[src/rtl/br_trace_sequencer_pkg.sv]
// br_trace_sequencer_pkg: trace entry layout and sequencer FSM encoding
package br_trace_sequencer_pkg;
  localparam int INST_LEN = 32;
  localparam int TKN_LEN = 1;
  localparam logic [2:0] S_IDLE  = 3'd0;
  localparam logic [2:0] S_LOAD  = 3'd1;
  localparam logic [2:0] S_RUN   = 3'd2;
  localparam logic [2:0] S_DRAIN = 3'd3;
  localparam logic [2:0] S_DONE  = 3'd4;
  typedef logic [2:0] state_t;
  // entry packs {TRG_PC, TKN, INST, PC} with PC in the low bits
  function automatic int entry_len(input int pc_len);
    return pc_len + INST_LEN + TKN_LEN + pc_len;
  endfunction
endpackage

[src/rtl/br_pipe_emul.sv]
// br_pipe_emul: valid-tagged shift register standing in for the fetch-to-EX pipeline
module br_pipe_emul #(
  parameter int W = 8,
  parameter int DEPTH = 2
) (
  input  logic             clk,
  input  logic             rst,
  input  logic             in_valid_i,
  input  logic [W-1:0]     in_data_i,
  input  logic [DEPTH-1:0] flush_i,
  output logic [DEPTH-1:0] valid_o,
  output logic [W-1:0]     data_o
);
  logic [DEPTH-1:0] v_q;
  logic [W-1:0] d_q [DEPTH];
  // flush_i[i] squashes whatever would land in slot i this edge; the oldest slot always leaves
  always_ff @(posedge clk) begin
    if (rst) v_q <= '0;
    else begin
      v_q[0] <= in_valid_i & ~flush_i[0];
      for (int i = 1; i < DEPTH; i++) v_q[i] <= v_q[i-1] & ~flush_i[i];
    end
  end
  // payload moves unconditionally; only the valid tags carry meaning
  always_ff @(posedge clk) begin
    d_q[0] <= in_data_i;
    for (int i = 1; i < DEPTH; i++) d_q[i] <= d_q[i-1];
  end
  assign valid_o = v_q;
  assign data_o = d_q[DEPTH-1];
endmodule

[src/rtl/br_trace_sequencer.sv]
// br_trace_sequencer: replays a branch trace through a predictor with an emulated fetch-to-EX pipe
module br_trace_sequencer
  import br_trace_sequencer_pkg::*;
#(
  parameter int BRANCH_COUNT = 16,
  parameter int SIM_LEN = 1,
  parameter int EX_STAGE_LOC = 3,
  parameter int PC_LEN = 32,
  parameter int MAX_GAP = 256,
  localparam int PTR_W = $clog2(BRANCH_COUNT),
  localparam int ENTRY_LEN = entry_len(PC_LEN)
) (
  input  logic                 clk,
  input  logic                 rst,
  input  logic                 start,
  output logic [PTR_W-1:0]     trace_addr,
  input  logic [ENTRY_LEN-1:0] trace_entry,
  output logic                 pred_req_valid,
  output logic [PC_LEN-1:0]    pred_req_pc,
  input  logic                 pred_taken,
  input  logic [PC_LEN-1:0]    pred_target,
  output logic                 upd_valid,
  output logic [PC_LEN-1:0]    upd_pc,
  output logic                 upd_taken,
  output logic [PC_LEN-1:0]    upd_target,
  output logic                 upd_mispredict,
  output logic                 busy,
  output logic                 done,
  output logic                 error,
  output logic [31:0]          branch_cnt,
  output logic [31:0]          mispred_cnt
);
  localparam int DEPTH = EX_STAGE_LOC - 1;
  localparam int PASS_W = $clog2(SIM_LEN + 1);
  localparam int WD_W = $clog2(MAX_GAP + 1);
  localparam logic [PTR_W-1:0] LAST = PTR_W'(BRANCH_COUNT - 1);
  localparam logic [PASS_W-1:0] LAST_PASS = PASS_W'(SIM_LEN - 1);
  localparam logic [WD_W-1:0] WD_MAX = WD_W'(MAX_GAP);
  localparam logic [PC_LEN-1:0] STEP = PC_LEN'(4);
  // low four fields mirror the trace entry so a slot is {tags, prediction, entry}
  typedef struct packed {
    logic [PASS_W-1:0]   pass;
    logic [PTR_W-1:0]    idx;
    logic [PC_LEN-1:0]   ptgt;
    logic                ptkn;
    logic [PC_LEN-1:0]   trg;
    logic                tkn;
    logic [INST_LEN-1:0] inst;
    logic [PC_LEN-1:0]   pc;
  } slot_t;
  localparam int SLOT_W = $bits(slot_t);
  state_t state_q, state_d;
  logic [PC_LEN-1:0] pc_q, pc_d, first_pc_q, first_pc_d;
  logic [PTR_W-1:0] ptr_q, ptr_d;
  logic [PASS_W-1:0] pass_q, pass_d;
  logic [WD_W-1:0] wd_q, wd_d;
  logic err_q, err_d;
  logic [31:0] bcnt_q, bcnt_d, mcnt_q, mcnt_d;
  logic [DEPTH-1:0] pv;
  logic [SLOT_W-1:0] ex_raw;
  slot_t fe, ex;
  logic run, match, last, ex_v, mis, redir, wd_fire;
  logic unused;
  assign fe = {pass_q, ptr_q, pred_target, pred_taken, trace_entry};
  assign ex = ex_raw;
  assign unused = ^ex.inst;
  assign run = state_q == S_RUN;
  assign match = run && pc_q == fe.pc;
  assign last = ptr_q == LAST;
  assign ex_v = pv[DEPTH-1];
  assign mis = ex_v && (ex.ptkn != ex.tkn || (ex.tkn && ex.ptgt != ex.trg));
  assign redir = mis && ex.idx != LAST;
  assign wd_fire = run && !match && !redir && wd_q == WD_MAX;
  br_pipe_emul #(.W(SLOT_W), .DEPTH(DEPTH)) u_pipe (
    .clk        (clk),
    .rst        (rst),
    .in_valid_i (match),
    .in_data_i  (fe),
    .flush_i    ({DEPTH{redir || wd_fire}}),
    .valid_o    (pv),
    .data_o     (ex_raw)
  );
  // FSM, fetch PC and trace pointer; a redirect from EX beats anything fetch wants this cycle
  always_comb begin
    state_d = state_q;
    pc_d = pc_q;
    first_pc_d = first_pc_q;
    ptr_d = ptr_q;
    pass_d = pass_q;
    wd_d = wd_q;
    err_d = err_q;
    bcnt_d = bcnt_q + 32'(ex_v);
    mcnt_d = mcnt_q + 32'(mis);
    if ((state_q == S_IDLE || state_q == S_DONE) && start) begin
      state_d = S_LOAD;
      bcnt_d = '0;
      mcnt_d = '0;
      err_d = 1'b0;
    end else if (state_q == S_LOAD) begin
      state_d = S_RUN;
      pc_d = fe.pc;
      first_pc_d = fe.pc;
      ptr_d = '0;
      pass_d = '0;
      wd_d = '0;
    end else if (redir) begin
      state_d = S_RUN;
      pc_d = ex.tkn ? ex.trg : ex.pc + STEP;
      ptr_d = ex.idx + PTR_W'(1);
      pass_d = ex.pass;
      wd_d = '0;
    end else if (wd_fire) begin
      state_d = S_DONE;
      err_d = 1'b1;
    end else if (match) begin
      ptr_d = last ? '0 : ptr_q + PTR_W'(1);
      pass_d = pass_q + PASS_W'(last);
      pc_d = last ? first_pc_q : fe.ptkn ? fe.ptgt : pc_q + STEP;
      wd_d = '0;
      state_d = last && pass_q == LAST_PASS ? S_DRAIN : S_RUN;
    end else if (run) begin
      pc_d = pc_q + STEP;
      wd_d = wd_q + WD_W'(1);
    end else if (state_q == S_DRAIN && pv == '0) begin
      state_d = S_DONE;
    end
  end
  // state registers
  always_ff @(posedge clk) begin
    if (rst) begin
      state_q <= S_IDLE;
      pc_q <= '0;
      first_pc_q <= '0;
      ptr_q <= '0;
      pass_q <= '0;
      wd_q <= '0;
      err_q <= 1'b0;
      bcnt_q <= '0;
      mcnt_q <= '0;
    end else begin
      state_q <= state_d;
      pc_q <= pc_d;
      first_pc_q <= first_pc_d;
      ptr_q <= ptr_d;
      pass_q <= pass_d;
      wd_q <= wd_d;
      err_q <= err_d;
      bcnt_q <= bcnt_d;
      mcnt_q <= mcnt_d;
    end
  end
  assign trace_addr = state_q == S_LOAD ? '0 : ptr_q;
  assign pred_req_valid = match;
  assign pred_req_pc = pc_q;
  assign upd_valid = ex_v;
  assign upd_pc = ex_v ? ex.pc : '0;
  assign upd_taken = ex_v && ex.tkn;
  assign upd_target = ex_v ? ex.trg : '0;
  assign upd_mispredict = mis;
  assign busy = state_q == S_LOAD || state_q == S_RUN || state_q == S_DRAIN;
  assign done = state_q == S_DONE;
  assign error = err_q;
  assign branch_cnt = bcnt_q;
  assign mispred_cnt = mcnt_q;
endmodule
[config.mk]
export PLATFORM = asap7
export DESIGN_NAME = br_trace_sequencer
export DESIGN_NICKNAME = d
export VERILOG_FILES = /design/src/rtl/br_trace_sequencer_pkg.sv /design/src/rtl/br_pipe_emul.sv /design/src/rtl/br_trace_sequencer.sv
export SDC_FILE = /design/constraint.sdc
export NUM_CORES = 1
export LEC_CHECK = 0
export BUFFER_PORTS_ARGS = -buffer_cell BUFx2_ASAP7_75t_R
export CAP_MARGIN = 10
export CORE_MARGIN = 1
export CORE_UTILIZATION = 53
export CORNER = TC
export CTS_CLUSTER_DIAMETER = 40
export DETAILED_ROUTE_END_ITERATION = 10
export PLACE_DENSITY = 0.89
export SLEW_MARGIN = 20
export SYNTH_ARGS = -nofsm -noshare
export SYNTH_HDL_FRONTEND = slang
export SYNTH_HIERARCHICAL = 1
export SYNTH_MINIMUM_KEEP_SIZE = 0
export SYNTH_SLANG_ARGS = --single-unit
[constraint.sdc]
# times in ps, capacitances in fF
create_clock -name clk -period 380 [get_ports clk]
set_input_delay 57 -clock clk [delete_from_list [all_inputs] [get_ports clk]]
set_output_delay 57 -clock clk [all_outputs]
set_load 1 [all_outputs]
[asap7_excerpts/config.mk]
# Some lines of asap7/config.mk
# The design's config.mk overrides what is set with ?=.
export DONT_USE_CELLS          = *x1p*_ASAP7* *xp*_ASAP7*
export DONT_USE_CELLS          += SDF* ICG*
export IO_PLACER_H             ?= M4
export IO_PLACER_V             ?= M5
export MIN_ROUTING_LAYER       ?= M2
export MIN_CLK_ROUTING_LAYER   ?= M4
export MAX_ROUTING_LAYER       ?= M7
[asap7_excerpts/tech.lef]
# Some lines of asap7/lef/asap7_tech_1x_201209.lef
LAYER M1
  TYPE ROUTING ;
  DIRECTION VERTICAL ;
  PITCH 0.036 ;
  WIDTH 0.018 ;
END M1
LAYER M2
  TYPE ROUTING ;
  DIRECTION HORIZONTAL ;
  WIDTH 0.018 ;
  PITCH 0.045 0.036 ;
END M2
LAYER M3
  TYPE ROUTING ;
  DIRECTION VERTICAL ;
  PITCH 0.036 ;
  WIDTH 0.018 ;
END M3
LAYER M4
  TYPE ROUTING ;
  DIRECTION HORIZONTAL ;
  PITCH 0.048 ;
  WIDTH 0.024 ;
END M4
LAYER M5
  TYPE ROUTING ;
  DIRECTION VERTICAL ;
  PITCH 0.048 ;
  WIDTH 0.024 ;
END M5
LAYER M6
  TYPE ROUTING ;
  DIRECTION HORIZONTAL ;
  PITCH 0.064 ;
  WIDTH 0.032 ;
END M6
LAYER M7
  TYPE ROUTING ;
  DIRECTION VERTICAL ;
  PITCH 0.064 ;
  WIDTH 0.032 ;
  TYPE ROUTING ;
  DIRECTION VERTICAL ;
END M7
# Some lines of asap7/lef/asap7sc7p5t_28_R_1x_220121a.lef
SITE asap7sc7p5t
  CLASS CORE ;
  SIZE 0.054 BY 0.270 ;
END asap7sc7p5t
[asap7_excerpts/setRC.tcl]
# Some lines of asap7/setRC.tcl
# Resistance in kohm and capacitance in fF, per um of wire. Final timing uses extracted values instead.
set_layer_rc -layer M2 -resistance 4.62311E-02 -capacitance 1.84542E-01
set_layer_rc -layer M3 -resistance 3.63251E-02 -capacitance 1.53955E-01
set_layer_rc -layer M4 -resistance 2.03083E-02 -capacitance 1.89434E-01
set_layer_rc -layer M5 -resistance 1.93005E-02 -capacitance 1.71593E-01
set_layer_rc -layer M6 -resistance 1.18619E-02 -capacitance 1.76146E-01
set_layer_rc -layer M7 -resistance 1.25311E-02 -capacitance 1.47030E-01
set_wire_rc -signal -resistance 3.23151E-02 -capacitance 1.73323E-01
set_wire_rc -clock -resistance 5.13971E-02 -capacitance 1.44549E-01
[asap7_excerpts/cells.lib]
/* An excerpt, not the whole library; the values are those that the flow read. It holds, for a
   selection of cell families, the type with the most total area after synthesis of the first run.
   It also covers part of the worst setup path after synthesis of the first run. Some of that path's
   arcs have their delay table, with only the index points near the path's slews and loads. Units
   and nominal conditions, the same in each file, are given once. Other cells, attributes and tables
   are omitted. */
/* asap7/lib/NLDM/asap7sc7p5t_INVBUF_RVT_TT_nldm_220122.lib.gz */
library (asap7sc7p5t_INVBUF_RVT_TT_nldm_211120) {
  delay_model : table_lookup;
  capacitive_load_unit (1,ff);
  leakage_power_unit : "1pW";
  time_unit : "1ps";
  voltage_unit : "1V";
  input_threshold_pct_fall : 50;
  input_threshold_pct_rise : 50;
  nom_temperature : 25;
  nom_voltage : 0.7;
  output_threshold_pct_fall : 50;
  output_threshold_pct_rise : 50;
  slew_lower_threshold_pct_fall : 10;
  slew_lower_threshold_pct_rise : 10;
  slew_upper_threshold_pct_fall : 90;
  slew_upper_threshold_pct_rise : 90;
  operating_conditions (PVT_0P7V_25C) {
    process : 1;
    temperature : 25;
    voltage : 0.7;
  }
  lu_table_template (delay_template_7x7_x1) {
    variable_1 : input_net_transition;
    variable_2 : total_output_net_capacitance;
  }
  cell (BUFx2_ASAP7_75t_R) {
    area : 0.0729;
    leakage_power () {
      value : 136.426;
    }
    pin (Y) {
      direction : output;
      function : "A";
      max_capacitance : 92.16;
    }
    pin (A) {
      direction : input;
      capacitance : 0.534279;
    }
  }
  cell (INVx1_ASAP7_75t_R) {
    area : 0.04374;
    leakage_power () {
      value : 51.1588;
    }
    pin (Y) {
      direction : output;
      function : "!A";
      max_capacitance : 46.08;
      timing () {
        related_pin : "A";
        timing_sense : negative_unate;
        timing_type : combinational;
        cell_fall (delay_template_7x7_x1) {
          index_1 ("20, 40, 80");
          index_2 ("1.44, 2.88");
          values ( \
            "13.3743, 18.4017", \
            "17.8226, 24.5832", \
            "23.7179, 33.1966" \
          );
        }
      }
    }
    pin (A) {
      direction : input;
      capacitance : 0.619928;
    }
  }
}
/* asap7/lib/NLDM/asap7sc7p5t_SEQ_RVT_TT_nldm_220123.lib */
library (asap7sc7p5t_SEQ_RVT_TT_nldm_220123) {
  lu_table_template (delay_template_7x7) {
    variable_1 : input_net_transition;
    variable_2 : total_output_net_capacitance;
  }
  cell (DFFHQNx1_ASAP7_75t_R) {
    area : 0.2916;
    leakage_power () {
      value : 229.737;
    }
    pin (QN) {
      direction : output;
      function : "IQN";
      max_capacitance : 46.08;
      timing () {
        related_pin : "CLK";
        timing_sense : non_unate;
        timing_type : rising_edge;
        cell_fall (delay_template_7x7) {
          index_1 ("5, 10");
          index_2 ("0.72, 1.44, 2.88");
          values ( \
            "45.3965, 50.6291, 58.9449", \
            "47.1353, 52.3665, 60.6831" \
          );
        }
      }
    }
    pin (CLK) {
      direction : input;
      capacitance : 0.474736;
    }
    pin (D) {
      direction : input;
      capacitance : 0.558822;
    }
    ff (IQN,IQNN) {
      clocked_on : "CLK";
      next_state : "!D";
    }
  }
}
/* asap7/lib/NLDM/asap7sc7p5t_SIMPLE_RVT_TT_nldm_211120.lib.gz */
library (asap7sc7p5t_SIMPLE_RVT_TT_nldm_211120) {
  lu_table_template (delay_template_7x7_x1) {
    variable_1 : input_net_transition;
    variable_2 : total_output_net_capacitance;
  }
  cell (AND2x2_ASAP7_75t_R) {
    area : 0.08748;
    leakage_power () {
      value : 149.786;
    }
    pin (Y) {
      direction : output;
      function : "(A * B)";
      max_capacitance : 92.16;
    }
    pin (A) {
      direction : input;
      capacitance : 0.483326;
    }
    pin (B) {
      direction : input;
      capacitance : 0.526322;
    }
  }
  cell (AND2x4_ASAP7_75t_R) {
    area : 0.1458;
    pin (Y) {
      direction : output;
      function : "(A * B)";
      max_capacitance : 184.32;
      timing () {
        related_pin : "B";
        timing_sense : positive_unate;
        timing_type : combinational;
        cell_rise (delay_template_7x7_x1) {
          index_1 ("5, 10, 20");
          index_2 ("2.88, 5.76");
          values ( \
            "18.6756, 22.2682", \
            "20.1789, 23.7591", \
            "23.3771, 26.9482" \
          );
        }
      }
    }
    pin (A) {
      direction : input;
      capacitance : 1.02282;
    }
    pin (B) {
      direction : input;
      capacitance : 0.986417;
    }
  }
  cell (OR5x1_ASAP7_75t_R) {
    area : 0.11664;
    pin (Y) {
      direction : output;
      function : "(A) + (B) + (C) + (D) + (E)";
      max_capacitance : 46.08;
      timing () {
        related_pin : "C";
        timing_sense : positive_unate;
        timing_type : combinational;
        cell_fall (delay_template_7x7_x1) {
          index_1 ("20, 40");
          index_2 ("1.44, 2.88, 5.76, 11.52");
          values ( \
            "50.6988, 57.9767, 69.8347, 90.3825", \
            "54.5835, 61.8386, 73.7033, 94.2386" \
          );
        }
      }
    }
    pin (A) {
      direction : input;
      capacitance : 0.516661;
    }
    pin (B) {
      direction : input;
      capacitance : 0.469667;
    }
    pin (C) {
      direction : input;
      capacitance : 0.468006;
    }
    pin (D) {
      direction : input;
      capacitance : 0.468636;
    }
    pin (E) {
      direction : input;
      capacitance : 0.505944;
    }
  }
}
; ---- The excerpt's cells in the synthesized netlist of the first run
[synth_cell_usage]
columns = lib_cell, n, area_um2
row1 = DFFHQNx1, 418, 121.889
row2 = INVx1, 432, 18.896
row3 = BUFx2, 211, 15.382
row4 = AND2x2, 128, 11.197
row5 = OR5x1, 10, 1.166
row6 = AND2x4, 1, 0.146
row7 = other types (35), 892, 96.563
row8 = all cells, 2092, 265.239

; ---- Cell delays on the worst setup path before layout of the first run
; OpenSTA, ideal clock, no wires.
[synth_launch]
path_type = reg-to-reg
launch_clock_arrival_ps = 0.0
[synth_arcs]
columns = lib_cell, arc, edge_in_out, in_slew_ps, output_load_fF, cell_delay_ps
row1 = DFFHQNx1, CLK to QN, rise to fall, 0.0, 0.62, 42.9
row2 = INVx1, A to Y, fall to rise, 17.9, 5.41, 30.3
row3 = INVx1, A to Y, rise to fall, 50.0, 2.12, 22.8
row4 = OR5x1, C to Y, fall to fall, 25.5, 3.43, 61.3
row5 = OR4x1, C to Y, fall to fall, 35.1, 1.20, 44.7
row6 = BUFx6f, A to Y, fall to fall, 17.7, 7.12, 23.6
row7 = OR3x1, B to Y, fall to fall, 12.9, 2.90, 38.8
row8 = OR4x2, D to Y, fall to fall, 26.5, 4.73, 58.9
row9 = OR4x1, D to Y, fall to fall, 29.0, 2.06, 48.0
row10 = XNOR2x1, B to Y, fall to rise, 23.4, 0.99, 15.8
row11 = AND2x4, B to Y, rise to rise, 18.9, 0.56, 20.2
[synth_path_end]
t_arrival_ps = 407.2
required_time_ps = 365.2
slack_ps = -42.0

==> flow_results.org, run 1 <==
** Timing
- The total count of hold-check failures in the final report came to 0.
- The worst path in the final design needs a cycle of 470 ps, including I/O delays and setup.
- The worst pin sits at a relative slew slack of 65.7%.
- Setup skew after layout :: 12.6 ps
- Setup violations remaining at the end of the flow were counted as 82.
- The total count of max-transition violations in the final report was 0.
- Hold timing on the final database bottoms out at a slack of 1.35 ps.
- RSZ-0062 raised after global routing :: true
- Fraction of the cycle the final worst path needs :: 124%
- Top achievable clock speed :: 2.13 GHz
- Slew at the pin closest to its max-slew limit :: 110 ps
- After routing, the total negative slack on setup checks comes to -3800 ps.
- Setup slack on the critical path of the routed design comes to -89.8 ps.

** Final layout
- For this run, the share of the core covered by cells in the final layout is 67.5%.
- Compared with the post-synthesis result, the final layout area differs by 25.3%.
- Cells with a size suffix above 1 make up 49.3% of the layout.
- Final-layout fill cell count :: 1637
- Cell area after layout :: 302 um^2
- The final layout contains 2639 nets.
- Diodes inserted :: 0

** Yosys
- A synthesized cell averages 0.125 um^2.
- In the synthesized netlist, the number of instances is 1932.
- When the netlist entered floorplanning its net count stood at 2065.
- Synthesized area :: 241 um^2
- Synth warnings :: 33

** Power and ir drop
- The share of total power dissipated in combinational logic is 20.3%.
- NetSw :: 0.702 mW
- Per report_power, the clock group accounts for 32.8% of the total.
- Switching fraction of total power :: 27.7%
- Cell internal power was estimated by the tool at 1.83 mW.
- Power spread over the standard cell area amounts to 8380 nW/um^2.
- Share of total power in sequential cells :: 47.0%
- Final total power :: 2.53 mW
- IR drop worst, VDD :: 5.21 mV
- Summed over all cells, the static leakage comes to 301 nW.

** Worst setup path
- The slowest stage of the critical path belongs to the cell DFFHQNx1_ASAP7_75t_R.
- Critical Path Fanout Max :: 5
- In this design, the stage delay of the slowest critical-path cell is 54 ps.
- STA puts the critical path data arrival time at 413 ps.
- Walking the worst path, the cells encountered are INVx1, XNOR2x2, AND4x1, AND5x1, AND5x2, BUFx3, AOI21x1, BUFx3, BUFx6f.
- STA classifies the critical path startpoint as a flop.
- STA classifies the critical path endpoint as an output port.
- Crit path required time :: 323 ps
- Type of the worst setup path :: flop to output port
- The number of buffers and inverters on the critical path is 4.
- The most numerous cell type found on the critical path is BUFx3_ASAP7_75t_R.
- The kind of cell with the highest combined delay along the critical path is simple AND/OR/NAND/NOR gates.

** Die
- The floorplan step defined a die boundary enclosing 545 um^2.
- Ports placed on the boundary :: 304
- Die outline height :: 23.3 um
- Core footprint :: 448 um^2
- Overall die width :: 23.3 um
- Total number of placement rows :: 78
- For this configuration, the core starts out at a cell density of 53.9%.

** Clock tree
- Clk sink count :: 354
- Worst-skew pair later-pin latency :: 97 ps
- Clock tree from TritonCTS :: built
- Buffer depth of the longest clock path :: 3
- Clock tree synthesis inserted a total of 20 buffers.
- Clock Tree Root :: BUFx8_ASAP7_75t_R
- H-tree levels :: 1
- Clock slew seen by the registers of the worst setup and hold paths :: 19 ps

** Placed design
- The placed instances occupy a cell area of 269 um^2.
- The congestion estimate from routability-driven global placement came to 0.610.
- Summed over all nets, the half-perimeter wirelength after detailed placement is 4750 um.
- Number of input and output port buffers inserted :: 271

** Run status
- The checks that failed: negative setup slack.
- Outcome :: finished, violations left

** Drt
- In this run, the number of DRC markers left after iteration 0 of detailed routing was 638.
- WL per Instance :: 2.75 um
- For this run, design rule violations remaining after detail routing come to 0.
- The first detailed-routing pass took 5 iterations.
- Post-DR vias/cell :: 7.63
- The routed layout has 20400 vias.
- The detailed router put a total of 2110 um of wire on M2.
- Drt total wl :: 7350 um
- After detailed routing, the M3 layer carries 3560 um of wire.
- In the detailed route, the total length drawn on M4 is 1170 um.
- In this run the remaining antenna-violating nets after routing total 0.

** Global route
- Global routing consumed, over all layers together, 15.3% of the routing resources.
- Largest net degree at the start of global routing :: 70
- The first global-routing pass estimated 10400 um of wire.
- The number of global-route vias before repair was 18700.
- Global routing finished with a remaining overflow of 0.

** Flow run
- Max-cap violations in this run came to 0.

** Hold path
- Class of the worst hold path :: input pin to flop
[cell type report]
type	count	area, um^2	share of cell area [%]
Multi-Input combinational cell	1027	110	36.4
Clock buffer	27	7.12	2.35
Sequential cell	354	103	34.1
Inverter	369	16.3	5.38
Tap cell	156	4.55	1.50
Timing Repair Buffer	734	59.5	19.7
Clock inverter	8	1.60	0.530
[path summary, 6_finish.rpt]
check	from	endpoint	slack, ps	cells past startpoint
max	u_pipe/d_q[0][216]	upd_mispredict	-90	9
max reg2reg	u_pipe/d_q[0][216]	wd_q[1]	-77	12
min reg2reg	u_pipe/d_q[0][23]	u_pipe/d_q[0][158]	33	1
min	trace_entry[24]	u_pipe/d_q[0][24]	1	3
[per-stage QoR]
stage,setup WS [ps],std cells
3_5_place_dp,-21.3,2355
3_3_place_gp,-18.3,2355
2_1_floorplan,-28.6,1932
4_1_cts,-76.8,2644
5_1_grt,-99.1,2675
6_report,-89.8,2675
[registers in the layout (all words and copies together) (netlist names)]
name / cells
wd_q: 9
u_pipe/d_q: 206
ptr_q: 4
first_pc_q: 32
error: 1
mispred_cnt: 32
branch_cnt: 32
pred_req_pc: 32
u_pipe/valid_o: 2
state_q: 3
pass_q: 1
[metal layers]
layer  track usage, %  up-vias  part of all wire (%)
M1                  -     7300                     -
M2               31.4    10500                    29
M3               32.6     2181                    48
M4               4.88      408                    16
M5               5.86       10                   6.9
M6                  0        0                 0.054
M7                  0        -                     0
[power by group through the flow]
stage	Combinational (mW)	Clock (mW)	Sequential [mW]
final	0.514	0.831	1.19
after global routing	0.526	0.852	1.19
after CTS	0.491	0.814	1.19
after detailed placement	0.426	0	1.22
after global placement	0.420	0	1.22
after floorplan	0.312	0	1.23
[cell usage in the layout, fill, tap and decap left out, types with 62 or more instances in the layout]
master,n
BUFx2_ASAP7_75t_R,501
INVx1_ASAP7_75t_R,360
DFFHQNx1_ASAP7_75t_R,354
BUFx3_ASAP7_75t_R,198
AND2x2_ASAP7_75t_R,126
AND3x1_ASAP7_75t_R,102
NAND2x1_ASAP7_75t_R,94
OA21x2_ASAP7_75t_R,88
AO21x1_ASAP7_75t_R,80
XNOR2x2_ASAP7_75t_R,69
OA211x2_ASAP7_75t_R,62
[worst register-to-register path: stages, from the launching register on]
cell and delay [ps]:
DFFHQNx1_ASAP7_75t_R 54, INVx1_ASAP7_75t_R 22, XNOR2x2_ASAP7_75t_R 38, AND4x1_ASAP7_75t_R 38, AND5x1_ASAP7_75t_R 44, AND5x2_ASAP7_75t_R 39
BUFx3_ASAP7_75t_R 22, AO21x1_ASAP7_75t_R 38, BUFx3_ASAP7_75t_R 34, BUFx3_ASAP7_75t_R 24, NAND2x2_ASAP7_75t_R 16, OR5x1_ASAP7_75t_R 54
AOI21x1_ASAP7_75t_R 14
[what timing repair did]
action                                  in CTS  in global routing
setup buffers                               30                 18
hold endpoints to repair                   103                 11
pin swaps                                   27                 42
endpoints found under the setup margin      65                117
gates resized for setup                     37                 30
hold buffers                               218                 11
cloned                                       8                  3
Note: power is estimated with default switching activity, not from simulation.
==> run 2, diff against run 1 <==
- CORE_UTILIZATION: 53 -> 51
- PLACE_DENSITY: 0.89 -> 0.88
- SYNTH_HIERARCHICAL: 1 -> default
- SYNTH_MINIMUM_KEEP_SIZE: 0 -> default
==> flow_results.org, run 2 <==
** Global route
- Largest net degree at the start of global routing :: 60 (was 70)
- The total routing resource utilization after global routing is 15.9% (was 15.3%).
- Via count of the first global-routing pass :: 18500 (was 18700)
- The remaining global-route overflow was 0 (unchanged).
- Global-route wire length before repair :: 10500 um (was 10400 um)

** Worst setup path
- The required time of the worst setup path came to 323 ps (about the same).
- Endpoint of the most critical register-to-register path :: pred_req_pc[3] (was wd_q[1])
- The worst reg-to-reg path cell count is 11 (was 12).
- Type of the worst setup path :: flop to output port (unchanged)
- The termination of the worst setup path was upd_mispredict (unchanged).
- WP data arrival :: 383 ps (was 413 ps)
- The startpoint type of the worst setup path is a flop (unchanged).
- The kind of capture point of the worst setup path was an output port (unchanged).
- The timing startpoint of the critical path is u_pipe.d_q[0][212] (was u_pipe/d_q[0][216]).
- Critical Path Fanout Max :: 2 (was 5)
- The register-to-register path setup slack came to -33 ps (was -77 ps).
- Critical R2R Launch :: u_pipe.d_q[0][212] (was u_pipe/d_q[0][216])

** Timing
- The worst setup slack after layout is -59.5 ps (was -89.8 ps).
- Setup skew after layout :: 14.6 ps (was 12.6 ps)
- RSZ-0062 raised after global routing :: true (unchanged)
- The final critical delay including setup and external delays came to 440 ps (was 470 ps).
- The pin slew with the least headroom to its limit is 196 ps (was 110 ps).
- Endpoints failing setup :: 62 (was 82)
- The worst slew slack as a fraction of its limit came to 38.9% (was 65.7%).
- Fraction of the cycle the final worst path needs :: 116% (was 124%)
- The total count of hold-check failures in the final report came to 0 (unchanged).
- Final slew viol count :: 0 (unchanged)
- Top achievable clock speed :: 2.28 GHz (was 2.13 GHz)
- Post-Route Setup TNS :: -1167 ps (was -3800 ps)

** Drt
- The detailed-routing wirelength on M2 was 2050 um (was 2110 um).
- The wire length reported by the detailed router was 7660 um (was 7350 um).
- The antenna violation net count after detailed routing is 0 (unchanged).
- The remaining design rule violation count is 0 (unchanged).
- The detailed router's first-iteration violation count was 633 (was 638).
- The sum of M4 wire segment lengths after detailed routing came to 1280 um (was 1170 um).
- First-pass DRT Iterations :: 5 (unchanged)
- WL per Instance :: 2.91 um (was 2.75 um)
- Total via count in the routed design :: 20500 (was 20400)
- The wire length on M3 was 3750 um (was 3560 um).
- Post-DR vias/cell :: 7.77 (was 7.63)

** Placed design
- Final estimated routing congestion in global placement :: 0.620 (was 0.610)
- Placed Cells :: 2182 (was 2355)
- Half-perimeter wire length of the detailed placement result :: 4440 um (was 4750 um)
- The number of I/O port buffers came to 271 (unchanged).
- Cell Area, Placed :: 259 um^2 (was 269 um^2)

** Yosys
- Of the total synthesized cell area, the portion taken by XOR and XNOR cells is 8.09%.
- After synthesis, the largest family of logic cells by area is simple AND/OR/NAND/NOR gates.
- Synth area leader :: DFFHQNx1_ASAP7_75t_R
- The most used flip-flop cell after synthesis is DFFHQNx1_ASAP7_75t_R.
- Fraction of the yosys area taken by sequential cells :: 45.6%
- The average cell area after synthesis was 0.134 um^2 (was 0.125 um^2).
- Share of synthesized registers carrying an async set or reset :: 0%
- Number of distinct library cell variants in the gate-level netlist after synthesis :: 38
- The netlist area before placement is 226 um^2 (was 241 um^2).
- Cell with the most instances after synthesis :: DFFHQNx1_ASAP7_75t_R
- Most numerous cell types in the synthesized netlist :: DFFHQNx1_ASAP7_75t_R (354), INVx1_ASAP7_75t_R (264), NOR2x1_ASAP7_75t_R (109), AO21x1_ASAP7_75t_R (84), BUFx2_ASAP7_75t_R (84)
- Post-synthesis compound-gate area fraction :: 17.1%
- Share of synthesized cell area in and, or, nand and nor gates :: 21.3%
- Of the post-synthesis cell area, the dominant cell type holds 45.6%.
- Most area-consuming cells after synthesis :: DFFHQNx1_ASAP7_75t_R (46%), INVx1_ASAP7_75t_R (5.1%), NOR2x1_ASAP7_75t_R (4.2%)
- The number of warnings issued by yosys is 1 (was 33).
- The post-synthesis net count is 1818 (was 2065).
- Of the total synthesized cell area, the portion taken by full adders, half adders and majority gates is 0%.
- In this run, synthesis produced a sequential element count of 354.
- The cell count after synthesis came to 1685 (was 1932).

** Final layout
- Max reg flops :: 206 (unchanged)
- Commonest cells after routing, fill and taps aside :: BUFx2_ASAP7_75t_R (598), DFFHQNx1_ASAP7_75t_R (352), INVx1_ASAP7_75t_R (262) (was BUFx2_ASAP7_75t_R (501), INVx1_ASAP7_75t_R (360), DFFHQNx1_ASAP7_75t_R (354))
- Post-layout instance count excluding filler cells :: 2634 (was 2675)
- Area Overhead vs Synth :: 32.9% (was 25.3%)
- Cell area after layout :: 301 um^2 (was 302 um^2)
- Register containing the most flip-flops in the final layout :: u_pipe.d_q (was u_pipe/d_q)
- Final #Nets :: 2581 (was 2639)
- Diodes inserted :: 0 (unchanged)
- The ratio of cells with drive above 1 in the final layout came to 50.7% (was 49.3%).
- The leading cell type in the layout, fill and taps excluded was BUFx2_ASAP7_75t_R (unchanged).

** Run status
- Outcome :: finished, violations left (unchanged)
- Violations in the final reports: negative setup slack (unchanged).

** Die
- The floorplan die width came to 23.1 um (was 23.3 um).
- The total I/O pin count was 304 (unchanged).
- The die footprint was 532 um^2 (was 545 um^2).
- Die outline height :: 23.1 um (was 23.3 um)
- The starting density of the core is 51.8% (was 53.9%).
- The core area is 437 um^2 (was 448 um^2).
- The number of standard-cell rows in the floorplan came to 77 (was 78).

** Clock tree
- Number of CTS-inserted buffers :: 42 (was 20)
- The root buffer cell is BUFx4_ASAP7_75t_R (was BUFx8_ASAP7_75t_R).
- The clock latency reported for the late side of the worst-skew pair was 111 ps (was 97 ps).
- The clock sink count came to 354 (unchanged).
- Buffer depth of the longest clock path :: 3 (unchanged)
- The clock-pin slew on the worst setup and hold paths is 17 ps (was 19 ps).
- The level count of the clock H-tree was 2 (was 1).
- The CTS tree was built (unchanged).

** Flow run
- The number of max-capacitance violations reported is 0 (unchanged).

** Power and ir drop
- IR drop worst, VDD :: 4.17 mV (was 5.21 mV)
- Ratio of total power to cell area :: 8780 nW/um^2 (was 8380 nW/um^2)
- The leakage power figure is 295 nW (was 301 nW).

** Hold path
- Class of the worst hold path :: input pin to flop (unchanged)
==> run 2: changes by cell type in the layout (fill, tap and decap cells not counted), moves of 15 or more <==
| cell | change |
|---|---|
| AND2x2_ASAP7_75t_R | -83 |
| AND3x1_ASAP7_75t_R | -23 |
| AND4x1_ASAP7_75t_R | -17 |
| AO22x1_ASAP7_75t_R | +25 |
| AOI21x1_ASAP7_75t_R | -15 |
| BUFx16f_ASAP7_75t_R | -17 |
| BUFx2_ASAP7_75t_R | +97 |
| BUFx8_ASAP7_75t_R | +34 |
| INVx1_ASAP7_75t_R | -98 |
| NAND2x1_ASAP7_75t_R | -19 |
| NOR2x1_ASAP7_75t_R | +70 |
| OA21x2_ASAP7_75t_R | -16 |
| OR3x1_ASAP7_75t_R | +26 |
| XOR2x2_ASAP7_75t_R | +22 |
==> run 2: where the power goes <==
part           leakage [nW]  switching (mW)  internal (mW)
registers              80.1          0.0435           1.15
clock network          14.0           0.435          0.500
logic                   200           0.240          0.269
==> run 2: final cells by class <==
type                       instances  area [um^2]
inverter                         264         11.6
multi-input combinational        983          106
clock buffer                      71         10.2
fill                            1473          136
tap                              154         4.49
clock inverter                     5        0.933
timing repair buffer             803         64.1
sequential                       354          103
==> run 2: worst max-delay path, cell delays in order (launching register included) <==
cell	delay, ps
DFFHQNx1_ASAP7_75t_R	61
XOR2x2_ASAP7_75t_R	33
OR4x1_ASAP7_75t_R	46
OR2x2_ASAP7_75t_R	27
OR4x1_ASAP7_75t_R	48
OA21x2_ASAP7_75t_R	35
BUFx3_ASAP7_75t_R	22
==> run 2: repair_timing <==
item,CTS,global route
resized for setup,41,36
pin swaps,42,41
gates cloned,7,6
hold buffers,308,7
setup endpoints to repair,98,135
hold endpoints to repair,117,7
setup buffers,22,29
==> run 2: stage by stage <==
step / hold WS, ps / util (%) / power (mW) / setup WS, ps
6_report: 3.57 / 68.9 / 2.64 / -59.5
5_1_grt: 0.221 / 68.9 / 2.68 / -69.1
3_3_place_gp: 38.6 / 59.3 / 1.63 / -10.4
3_5_place_dp: 40.3 / 59.3 / 1.63 / -12.8
4_1_cts: 0.0348 / 67.8 / 2.58 / -53.7
2_1_floorplan: 42.4 / - / 1.51 / -33.6
==> run 2: routing by layer <==
metal / global-route usage [%] / share of wire (%) / vias up
M7: 0 / 0.078 / -
M5: 7.75 / 7.5 / 8
M2: 31.1 / 27 / 10500
M1: - / - / 7104
M6: 0 / 0.052 / 6
M3: 33.1 / 49 / 2403
M4: 5.93 / 17 / 493
==> run 2: worst min path at each step <==
stage,startpoint,endpoint,slack (ps),depth (start not counted)
2_1_floorplan,u_pipe.d_q[0][0],u_pipe.d_q[0][135],42,1
6_report,pred_target[22],u_pipe.d_q[0][120],4,4
3_5_place_dp,u_pipe.d_q[0][64],u_pipe.d_q[0][199],40,1
4_1_cts,trace_entry[83],u_pipe.d_q[0][83],0.03,4
5_1_grt,pred_target[27],u_pipe.d_q[0][125],0.2,4
3_3_place_gp,u_pipe.d_q[0][64],u_pipe.d_q[0][199],39,1
==> run 2: kinds of logic (layout without fill, tap and decap cells) <==
kind of cell | after synthesis | in the layout
and+or+nand+nor | 528 | 530
DFF | 354 | 354
buffers and inverters | 350 | 1143
AOI/OAI and AO/OA | 339 | 339
xor gates and xnor gates | 114 | 114
==> run 3, diff against run 2 <==
- ABC_AREA: default -> 1
- CORE_UTILIZATION: 51 -> 53
- PLACE_DENSITY: 0.88 -> 0.89
==> flow_results.org, run 3 <==
** Clock tree
- Clock Tree Root :: BUFx8_ASAP7_75t_R (was BUFx4_ASAP7_75t_R)
- The level count of the clock H-tree came to 1 (was 2).
- Clock slew seen by the registers of the worst setup and hold paths :: 19 ps (was 17 ps)
- The CTS tree was built (unchanged).
- The total CTS buffers is 21 (was 42).
- Worst-skew pair later-pin latency :: 96 ps (was 111 ps)
- The clock sink count is 354 (unchanged).
- The maximum count of clock buffers along a single path is 3 (unchanged).

** Final layout
- Fraction of layout instances using a drive strength above 1 :: 36.8% (was 50.7%)
- Register containing the most flip-flops in the final layout :: u_pipe.d_q (unchanged)
- Post-layout instance count excluding filler cells :: 2918 (was 2634)
- Area Overhead vs Synth :: 22.9% (was 32.9%)
- The leading cell type in the layout, fill and taps excluded is BUFx2_ASAP7_75t_R (unchanged).
- Max reg flops :: 206 (unchanged)
- Commonest cells after routing, fill and taps aside :: BUFx2_ASAP7_75t_R (510), DFFHQNx1_ASAP7_75t_R (342), INVx1_ASAP7_75t_R (329) (was BUFx2_ASAP7_75t_R (598), DFFHQNx1_ASAP7_75t_R (352), INVx1_ASAP7_75t_R (262))
- Final #Nets :: 2870 (was 2581)
- Diodes inserted :: 0 (unchanged)

** Timing
- Endpoints failing setup :: 77 (was 62)
- Setup skew after layout :: 11.7 ps (was 14.6 ps)
- Post-Route Setup TNS :: -970 ps (was -1167 ps)
- The pin slew with the least headroom to its limit is 236 ps (was 196 ps).
- The total count of hold-check failures in the final report was 0 (unchanged).
- Fraction of the cycle the final worst path needs :: 108% (was 116%)
- RSZ-0062 raised after global routing :: true (unchanged)
- Final slew viol count :: 0 (unchanged)
- Min Tclk post-route :: 409 ps (was 440 ps)
- The worst setup slack after layout was -28.8 ps (was -59.5 ps).
- Top achievable clock speed :: 2.45 GHz (was 2.28 GHz)
- Normalized max-slew margin :: 26.1% (was 38.9%)

** Worst setup path
- Startpoint type of the worst setup path :: flop (unchanged)
- Critical Path Max Stage Delay :: 70 ps (was 61 ps)
- Slack of the worst reg-to-reg path :: -15 ps (was -33 ps)
- The class of the most critical setup path is flop to output port (unchanged).
- Critical R2R Launch :: u_pipe.d_q[0][225] (was u_pipe.d_q[0][212])
- Master of the slowest instance on the critical path :: DFFHQNx3_ASAP7_75t_R (was DFFHQNx1_ASAP7_75t_R)
- Endpoint of the most critical register-to-register path :: pred_req_pc[6] (was pred_req_pc[3])
- Logic depth of the worst register-to-register path :: 14 (was 11)
- The maximum fanout along the worst path was 66 (was 2).
- Cell-by-cell listing of the critical path :: BUFx8, NOR2x1, BUFx2 (was XOR2x2, OR4x1, OR2x2, OR4x1, OA21x2, BUFx3)
- Crit path required time :: 323 ps (about the same)
- The kind of capture point of the worst setup path was an output port (unchanged).
- The data arrival time of the worst path was 352 ps (was 383 ps).

** Yosys
- Number of distinct library cell variants in the gate-level netlist after synthesis :: 34 (was 38)
- The cell count after synthesis was 2143 (was 1685).
- The share of Yosys cell area claimed by the top area cell type was 38.1% (was 45.6%).
- Most numerous cell types in the synthesized netlist :: DFFHQNx1_ASAP7_75t_R (354), INVx1_ASAP7_75t_R (335), NOR2x1_ASAP7_75t_R (301), NAND2x1_ASAP7_75t_R (229), AOI21x1_ASAP7_75t_R (130) (was DFFHQNx1_ASAP7_75t_R (354), INVx1_ASAP7_75t_R (264), NOR2x1_ASAP7_75t_R (109), AO21x1_ASAP7_75t_R (84), BUFx2_ASAP7_75t_R (84))
- Synthesized area :: 271 um^2 (was 226 um^2)
- The average cell area after synthesis was 0.126 um^2 (was 0.134 um^2).
- The number of flip-flops and latches in the synthesized netlist was 354 (unchanged).
- Share of synthesized registers carrying an async set or reset :: 0% (unchanged)
- Synth area leader :: DFFHQNx1_ASAP7_75t_R (unchanged)
- The post-synthesis net count came to 2276 (was 1818).
- The most frequently used flop master after synthesis is DFFHQNx1_ASAP7_75t_R (unchanged).
- Synth warnings :: 1 (unchanged)
- Fraction of the yosys area taken by sequential cells :: 38.1% (was 45.6%)
- The most common cell in the netlist is DFFHQNx1_ASAP7_75t_R (unchanged).
- Most area-consuming cells after synthesis: DFFHQNx1_ASAP7_75t_R (38%), NOR2x1_ASAP7_75t_R (9.7%), NAND2x1_ASAP7_75t_R (7.4%) (was DFFHQNx1_ASAP7_75t_R (46%), INVx1_ASAP7_75t_R (5.1%), NOR2x1_ASAP7_75t_R (4.2%)).

** Drt
- Drt total wl :: 7540 um (was 7660 um)
- First-pass DRT Iterations :: 4 (was 5)
- Post-route ant nets :: 0 (unchanged)
- Number of DRC markers after the initial detailed-route iteration :: 452 (was 633)
- Total via count in the routed design :: 21300 (was 20500)
- The average wire per cell in the routed design is 2.58 um (was 2.91 um).
- Post-DR vias/cell :: 7.28 (was 7.77)
- Post-route DRC violation count :: 0 (unchanged)

** Die
- Initial core utilization :: 53.5% (was 51.8%)
- The core area is 506 um^2 (was 437 um^2).
- The overall die height is 24.6 um (was 23.1 um).
- Ports placed on the boundary :: 304 (unchanged)
- The number of standard-cell rows in the floorplan is 83 (was 77).
- The floorplan die width came to 24.6 um (was 23.1 um).
- The die footprint was 605 um^2 (was 532 um^2).

** Power and ir drop
- NetSw :: 0.755 mW (was 0.718 mW)
- The clock share of power is 34.9% (was 35.4%).
- Proportion of power drawn by combinational gates :: 20.3% (was 19.3%)
- Share of total power in sequential cells :: 44.9% (was 45.3%)
- Switching fraction of total power :: 28.5% (was 27.2%)
- IR drop worst, VDD :: 5.35 mV (was 4.17 mV)
- Internal power :: 1.90 mW (was 1.92 mW)
- Ratio of total power to cell area :: 7980 nW/um^2 (was 8780 nW/um^2)
- The leakage power figure was 304 nW (was 295 nW).

** Global route
- The total routing resource utilization after global routing was 14.3% (was 15.9%).
- The number of global-route vias before repair was 19500 (was 18500).
- Total gr overflow :: 0 (unchanged)
- Global-route wire length before repair :: 10900 um (was 10500 um)
- The M4 usage in global routing is 4.63% (was 5.93%).
- The maximum number of pins on one net before global-route repair is 67 (was 60).
- Global-route M3 utilization :: 29.5% (was 33.1%)
- M2 Resource Use GR :: 30.3% (was 31.1%)
- GRT Max-Usage Layer :: M2 (was M3)

** Placed design
- The post-DP HPWL came to 5240 um (was 4440 um).
- Number of input and output port buffers inserted :: 271 (unchanged)
- The post-placement cell count is 2581 (was 2182).
- The global placer's final weighted congestion is 0.619 (was 0.620).

** Hold path
- WHS Path Cells :: 3 (was 4)
- Start point of the worst min-delay path :: pred_target[17] (was pred_target[22])
- The worst min-delay path category is input pin to flop (unchanged).
- Worst Hold End :: u_pipe.d_q[0][115] (was u_pipe.d_q[0][120])

** Run status
- Outcome: finished, violations left (unchanged).
- Violations in the final reports :: negative setup slack (unchanged)

** Flow run
- Max-capacitance violation count :: 0 (unchanged)
run 3: timing repair:
action | 4_1_cts | 5_1_grt
hold endpoints to repair | 99 | 15
setup buffers | 41 | 19
resized for setup | 28 | 30
hold buffers | 225 | 15
gates cloned | 1 | 3
pin swaps | 21 | 31
endpoints found under the setup margin | 44 | 111
run 3: critical path, delay by kind of cell (launching register included):
kind | cells | cell delay (ps)
buf+inv | 2 | 82
flops | 1 | 70
simple gates | 1 | 43
run 3: through the flow:
stage	total power, mW	area [um^2]	setup slack [ps]	utilization (%)	hold WS [ps]
after floorplan	1.57	271	20.4	-	42.4
after global placement	1.66	297	-4.38	58.8	38.8
after detailed placement	1.67	297	-11.6	58.8	38.7
after CTS	2.62	328	-8.62	64.8	0.0151
after global routing	2.70	333	-25.6	65.7	-0.0408
final	2.65	333	-28.8	65.7	2.81
run 3: area by class of cell:
cell class,instances,area [um^2]
Clock inverter,8,1.17
Sequential cell,354,103
Clock buffer,30,8.62
Tap cell,166,4.84
Fill cell,2080,173
Inverter,336,14.8
Multi-Input combinational cell,1366,147
Timing Repair Buffer,658,52.5
run 3: kinds of logic (layout without fill, tap and decap cells):
logic type | after synthesis | in the layout | share of synthesized area, %
compound gates | 385 | 385 | 15.6
xor+xnor | 133 | 133 | 7.89
buf+inv | 424 | 1032 | 7.95
flops | 354 | 354 | 38.1
simple gates | 847 | 848 | 30.4
run 3: how the worst max path moves through the flow:
stage,depth (start not counted),from,endpoint,slack (ps)
floorplan,12,u_pipe.d_q[0][216],pred_req_pc[17],20
detailed placement,12,u_pipe.d_q[0][231],pass_q,-12
global route,3,u_pipe.valid_o[1],upd_taken,-26
global placement,12,u_pipe.d_q[0][223],pass_q,-4
finish,3,u_pipe.valid_o[1],upd_pc[25],-29
CTS,9,pred_req_pc[3],pred_req_valid,-9
run 3: metal layers:
metal	part of all wire (%)	up-vias	wire [um]
M7	0	-	0
M1	-	7883	-
M6	0.13	0	10
M3	49	1922	3670
M4	15	369	1140
M2	30	11100	2290
M5	5.7	8	426
run 3: power groups by stage:
stage,Clock (mW),Combinational [mW],Sequential [mW]
after floorplan,0,0.354,1.22
after global placement,0,0.434,1.23
after detailed placement,0,0.440,1.23
after CTS,0.916,0.510,1.19
after global routing,0.949,0.555,1.19
final,0.926,0.537,1.19
